[config.mk]
export PLATFORM = ihp-sg13g2
export DESIGN_NAME = regfile_rport_flat
export DESIGN_NICKNAME = d
export VERILOG_FILES = /design/src/rtl/regfile_rport_if.sv /design/src/rtl/regfile_rport.sv /design/src/flat_wrapper.sv
export SDC_FILE = /design/constraint.sdc
export NUM_CORES = 2
export LEC_CHECK = 0
export BUFFER_PORTS_ARGS = -buffer_cell sg13g2_buf_1
export CAP_MARGIN = 20
export CORE_ASPECT_RATIO = 0.5
export CORE_MARGIN = 35
export CORE_UTILIZATION = 30
export CTS_BUF_LIST = sg13g2_buf_8
export DETAILED_ROUTE_END_ITERATION = 10
export GPL_TIMING_DRIVEN = 1
export PLACE_DENSITY_LB_ADDON = 0.12
export SLEW_MARGIN = 10
export SYNTH_ARGS = -nofsm -noshare
export SYNTH_HDL_FRONTEND = slang
export SYNTH_SLANG_ARGS = --single-unit
[constraint.sdc]
create_clock -name clk -period 2.23 [get_ports clk]
set_input_delay 0.446 -clock clk [delete_from_list [all_inputs] [get_ports clk]]
set_output_delay 0.446 -clock clk [all_outputs]
set_load 0.005 [all_outputs]
[src/rtl/regfile_rport_if.sv]
// Operand-fetch read interface between decode (master) and the register file (slave).
// Each *_info carries {en, addr}; *_data returns the resolved operand.
interface regfile_rport_if #(
  parameter int ADDR_W = 5,
  parameter int DATA_W = 32
);
  logic [ADDR_W:0]   r1_info;
  logic [DATA_W-1:0] r1_data;
  logic [ADDR_W:0]   r2_info;
  logic [DATA_W-1:0] r2_data;

  modport master (output r1_info, r2_info, input  r1_data, r2_data);
  modport slave  (input  r1_info, r2_info, output r1_data, r2_data);
endinterface

[src/rtl/regfile_rport.sv]
// MIPS GPR file: two combinational read ports with write-back bypass, one write port,
// and a pending-write scoreboard that decode uses to stall on load-use hazards.
module regfile_rport #(
  parameter int NUM_REGS  = 32,
  parameter int ADDR_W    = 5,   // 2**ADDR_W must equal NUM_REGS
  parameter int DATA_W    = 32,
  parameter int BYPASS_EN = 1
) (
  input  logic                     clk,
  input  logic                     rst,
  regfile_rport_if.slave           fetch,
  input  logic [ADDR_W+DATA_W:0]   wb_wreg_i,
  input  logic [ADDR_W:0]          sb_set_i,
  output logic                     r1_busy_o,
  output logic                     r2_busy_o,
  output logic [NUM_REGS-1:0]      pending_o
);

  localparam logic RST_ENABLE = 1'b0;

  logic              rst_off;
  logic              wb_en;
  logic [ADDR_W-1:0] wb_addr;
  logic [DATA_W-1:0] wb_data;
  logic              sb_en;
  logic [ADDR_W-1:0] sb_addr;
  logic              wr_ok;
  logic              set_ok;

  logic              r1_en, r2_en;
  logic [ADDR_W-1:0] r1_addr, r2_addr;
  logic              r1_hit, r2_hit;
  logic              r1_ok, r2_ok;

  logic [DATA_W-1:0]   regs_q [NUM_REGS];
  logic [NUM_REGS-1:0] pending_q;
  logic [NUM_REGS-1:0] pending_d;

  assign rst_off                   = (rst != RST_ENABLE);
  assign {wb_en, wb_addr, wb_data} = wb_wreg_i;
  assign {sb_en, sb_addr}          = sb_set_i;
  assign {r1_en, r1_addr}          = fetch.r1_info;
  assign {r2_en, r2_addr}          = fetch.r2_info;

  assign wr_ok  = wb_en && (wb_addr != '0);
  assign set_ok = sb_en && (sb_addr != '0);

  always_ff @(posedge clk or negedge rst) begin
    if (!rst) begin
      for (int unsigned i = 0; i < NUM_REGS; i++) regs_q[i] <= '0;
      pending_q <= '0;
    end else begin
      if (wr_ok) regs_q[wb_addr] <= wb_data;
      pending_q <= pending_d;
    end
  end

  // Set is applied after clear so a reissued load to the same destination stays pending.
  always_comb begin
    pending_d = pending_q;
    if (wr_ok)  pending_d[wb_addr] = 1'b0;
    if (set_ok) pending_d[sb_addr] = 1'b1;
    pending_d[0] = 1'b0;
  end

  assign r1_hit = (BYPASS_EN != 0) && wb_en && (wb_addr == r1_addr);
  assign r2_hit = (BYPASS_EN != 0) && wb_en && (wb_addr == r2_addr);
  assign r1_ok  = rst_off && r1_en && (r1_addr != '0);
  assign r2_ok  = rst_off && r2_en && (r2_addr != '0);

  // Reset gating keeps outputs at zero even while write-back inputs are still active.
  assign fetch.r1_data = !r1_ok ? '0 : (r1_hit ? wb_data : regs_q[r1_addr]);
  assign fetch.r2_data = !r2_ok ? '0 : (r2_hit ? wb_data : regs_q[r2_addr]);

  assign r1_busy_o = r1_ok && pending_q[r1_addr] && !r1_hit;
  assign r2_busy_o = r2_ok && pending_q[r2_addr] && !r2_hit;
  assign pending_o = pending_q;

endmodule

[src/flat_wrapper.sv]
// flat-port wrapper written by rule: the top's interface ports become plain ports
module regfile_rport_flat 
#(
  parameter int NUM_REGS  = 32,
  parameter int ADDR_W    = 5,                                   
  parameter int DATA_W    = 32,
  parameter int BYPASS_EN = 1
)
  (clk, rst, wb_wreg_i, sb_set_i, r1_busy_o, r2_busy_o, pending_o, fetch_r1_info, fetch_r2_info, fetch_r1_data, fetch_r2_data);
  regfile_rport_if #(.ADDR_W(ADDR_W), .DATA_W(DATA_W)) fetch_i ();
  input  logic clk;
  input  logic rst;
  input  logic [ADDR_W+DATA_W:0] wb_wreg_i;
  input  logic [ADDR_W:0] sb_set_i;
  output logic r1_busy_o;
  output logic r2_busy_o;
  output logic [NUM_REGS-1:0] pending_o;
  input wire logic [$bits(fetch_i.r1_info)-1:0] fetch_r1_info;
  input wire logic [$bits(fetch_i.r2_info)-1:0] fetch_r2_info;
  output wire logic [$bits(fetch_i.r1_data)-1:0] fetch_r1_data;
  output wire logic [$bits(fetch_i.r2_data)-1:0] fetch_r2_data;
  assign fetch_i.r1_info = fetch_r1_info;
  assign fetch_i.r2_info = fetch_r2_info;
  assign fetch_r1_data = fetch_i.r1_data;
  assign fetch_r2_data = fetch_i.r2_data;
  regfile_rport #(.NUM_REGS(NUM_REGS), .ADDR_W(ADDR_W), .DATA_W(DATA_W), .BYPASS_EN(BYPASS_EN)) u_core (.clk(clk), .rst(rst), .fetch(fetch_i), .wb_wreg_i(wb_wreg_i), .sb_set_i(sb_set_i), .r1_busy_o(r1_busy_o), .r2_busy_o(r2_busy_o), .pending_o(pending_o));
endmodule
==> qor.yml <==
status: "complete, but fails checks"
violations: "max-fanout violations, negative setup slack"
avgRoutedWirePerCell_um: 64.8
ios: 156
max_cap_viol_count: 0
metal2_length_um: 168000
postSynthCellCount: 4139
rsz0062_at_grt: "true"
drtAntennaViolNets: 0
cts_buffer_depth: 4
setup_viol: 30
ys_ff_latch: 1023
htreeDepth: 5
clock.fmax_mhz: 422
initial_core_util_pct: 30.5
setup_ws_ps: -138
overflow: 0
cts_tree: "done"
avgViaCountPerCell: 7.73
grt_pass1_wl_um: 453000
port_buffers: 154
yosysTopAreaCell: "dfrbpq_1"
fp-row-count: 109
hold_class: "input port to flip-flop"
routabilityCongestion: 0.471
route.detailed.drc: 0
vias: 40500
nWellTaps: 0
synth-main-ff-cell: "dfrbpq_1"
final_nets: 5292
die_w_um: 906
drtPass1Iterations: 5
synth_area_per_cell_um2: 25.4
synth_area_um2: 105000
drt-total-wl_um: 339000
wl_metal4_um: 6180
min_period_ps: 2370
root_buffer: "buf_8"
criticalPathCategory: "input port to primary output"
globalRouteTotalUtil_pct: 9.54
clock-skew-final_ps: 0
hold_slack_ps: 214
slew_headroom_pct: 83.4
syn_to_final_growth_pct: 17.2
powerDensity_nw_per_um2: 412
worst_slew_pin_slew_ps: 416
ys_top_cells_by_area: "dfrbpq_1, mux2_1, mux4_1"
die-area_um2: 443000
hold_viol: 0
drv_slew: 0
worstPathArrival_ps: 1920
drv_fanout: 1
core_area_um2: 345000
clock_latency_ps: 500
grt_start_max_net_pins: 17
drt_iter0_drc: 2344
synth.most_common_cell: "mux2_1"
antenna_found_initial: 5
clkSlewWorstSetupHoldPaths_ps: 30
yosysWarnings: 1
ys_seq_area_share_pct: 47.8
topRoutingLayerUsed: "Metal5"
hpwl_um: 255000
cts_sinks: 1023
synth_common_cells: "mux2_1, dfrbpq_1, mux4_1"
metal3_length_um: 165000
post-route-period-util_pct: 106
p_total_w: 0.0507
pre_cts_ws_ps: -619
crit_required_ps: 1780
endpoint_kind: "primary output"
drive_above_1_share_pct: 21.1
numCtsBuffers: 177
path_max_fanout: 8
hold_buffers: 0
synth_top_area_share_pct: 47.8
leakage_nw: 14900
critPathLaunchType: "input port"
synth_fp_nets: 4197
ir_drop_mv: 7.84
die_h_um: 488
grt_pass1_vias: 43100
synth_cell_types: 39
critical path, cell delays in order:
cell and delay [ps]:
buf_16 60, buf_16 70, buf_16 70, buf_1 120, buf_8 120, buf_8 100
mux4_1 140, a22oi_1 110, nand3_1 200, nor4_2 180, o21ai_1 180, buf_2 130
per-stage QoR:
step | area, um2 | utilization [%] | std cells | TNS, ps
final | 123000 | 35.7 | 5234 | -1670
after global routing | 123000 | 35.7 | 5233 | -7860
after CTS | 120000 | 34.9 | 5164 | -4190
after detailed placement | 113000 | 32.7 | 4928 | -28080
after global placement | 113000 | 32.7 | 4927 | -28390
after floorplan | 105000 | - | 4139 | 0
worst paths after layout:
path                                      start                   end  slack, ps  cells after the start
max                            fetch_r1_info[0]     fetch_r1_data[31]       -140                     12
min in group asynchronous                   rst  u_core.pending_o[17]        370                      2
max in group asynchronous                   rst    u_core.regs_q[148]        380                      8
min                                wb_wreg_i[7]    u_core.regs_q[455]        210                      2
max reg2reg                u_core.pending_o[10]  u_core.pending_o[10]       1690                      2
min reg2reg                 u_core.pending_o[2]   u_core.pending_o[2]        320                      2
logic make-up (layout without fill, tap and decap cells):
family	after synthesis	in the layout	share of synthesized area [%]
other	1	2	0.00692
and+or+nand+nor	483	483	4.04
AOI/OAI and AO/OA	522	522	5.33
buffers and inverters	555	1649	7.69
xor gates and xnor gates	10	10	0.138
muxes	1545	1545	35.0
DFF	1023	1023	47.8
area by class of cell:
type,instances,area [um2]
Fill cell,20800,222000
Sequential cell,1023,50200
Multi-Input combinational cell,2560,47200
Timing Repair Buffer,1446,21300
Clock buffer,177,4170
Inverter,25,165
Tie cell,1,7.26
Clock inverter,1,5.44
Antenna cell,1,5.44
per-layer routing:
layer	vias to the layer above	global-route usage (%)
Metal1	19100	-
Metal2	20500	21.5
Metal3	778	16.9
Metal4	23	0.0725
Metal5	-	0.0113
where the power goes:
group          total [W]  internal [W]  switching [W]
Clock             0.0111       0.00587        0.00524
Combinational    0.00819       0.00499        0.00320
Sequential        0.0314        0.0295        0.00192
Total             0.0507        0.0403         0.0104
repair_timing:
| item | 4_1_cts | 5_1_grt |
|---|---|---|
| resized for setup | 316 | 288 |
| setup buffers | 69 | 89 |
| endpoints found under the setup margin | 66 | 66 |
| hold endpoints to repair | 0 | 0 |
| pin swaps | 90 | 128 |
sequential cells by signal (all words and copies together) (netlist names):
signal	flops
u_core.pending_o	31
u_core.regs_q	992
cell usage in the layout, fill, tap and decap left out, types with 80 or more instances in the layout:
master / Yosys / final
buf_8: 167 / 459
o21ai_1: 217 / 217
nand2_1: 109 / 80
buf_1: 156 / 654
dfrbpq_1: 1023 / 1004
mux4_1: 438 / 438
a221oi_1: 105 / 105
a22oi_1: 101 / 101
buf_2: 61 / 233
mux2_1: 1107 / 1106
buf_4: 140 / 154
nand2b_1: 93 / 91
buf_16: 6 / 123
No activity file was read; power rests on OpenSTA's default activity.
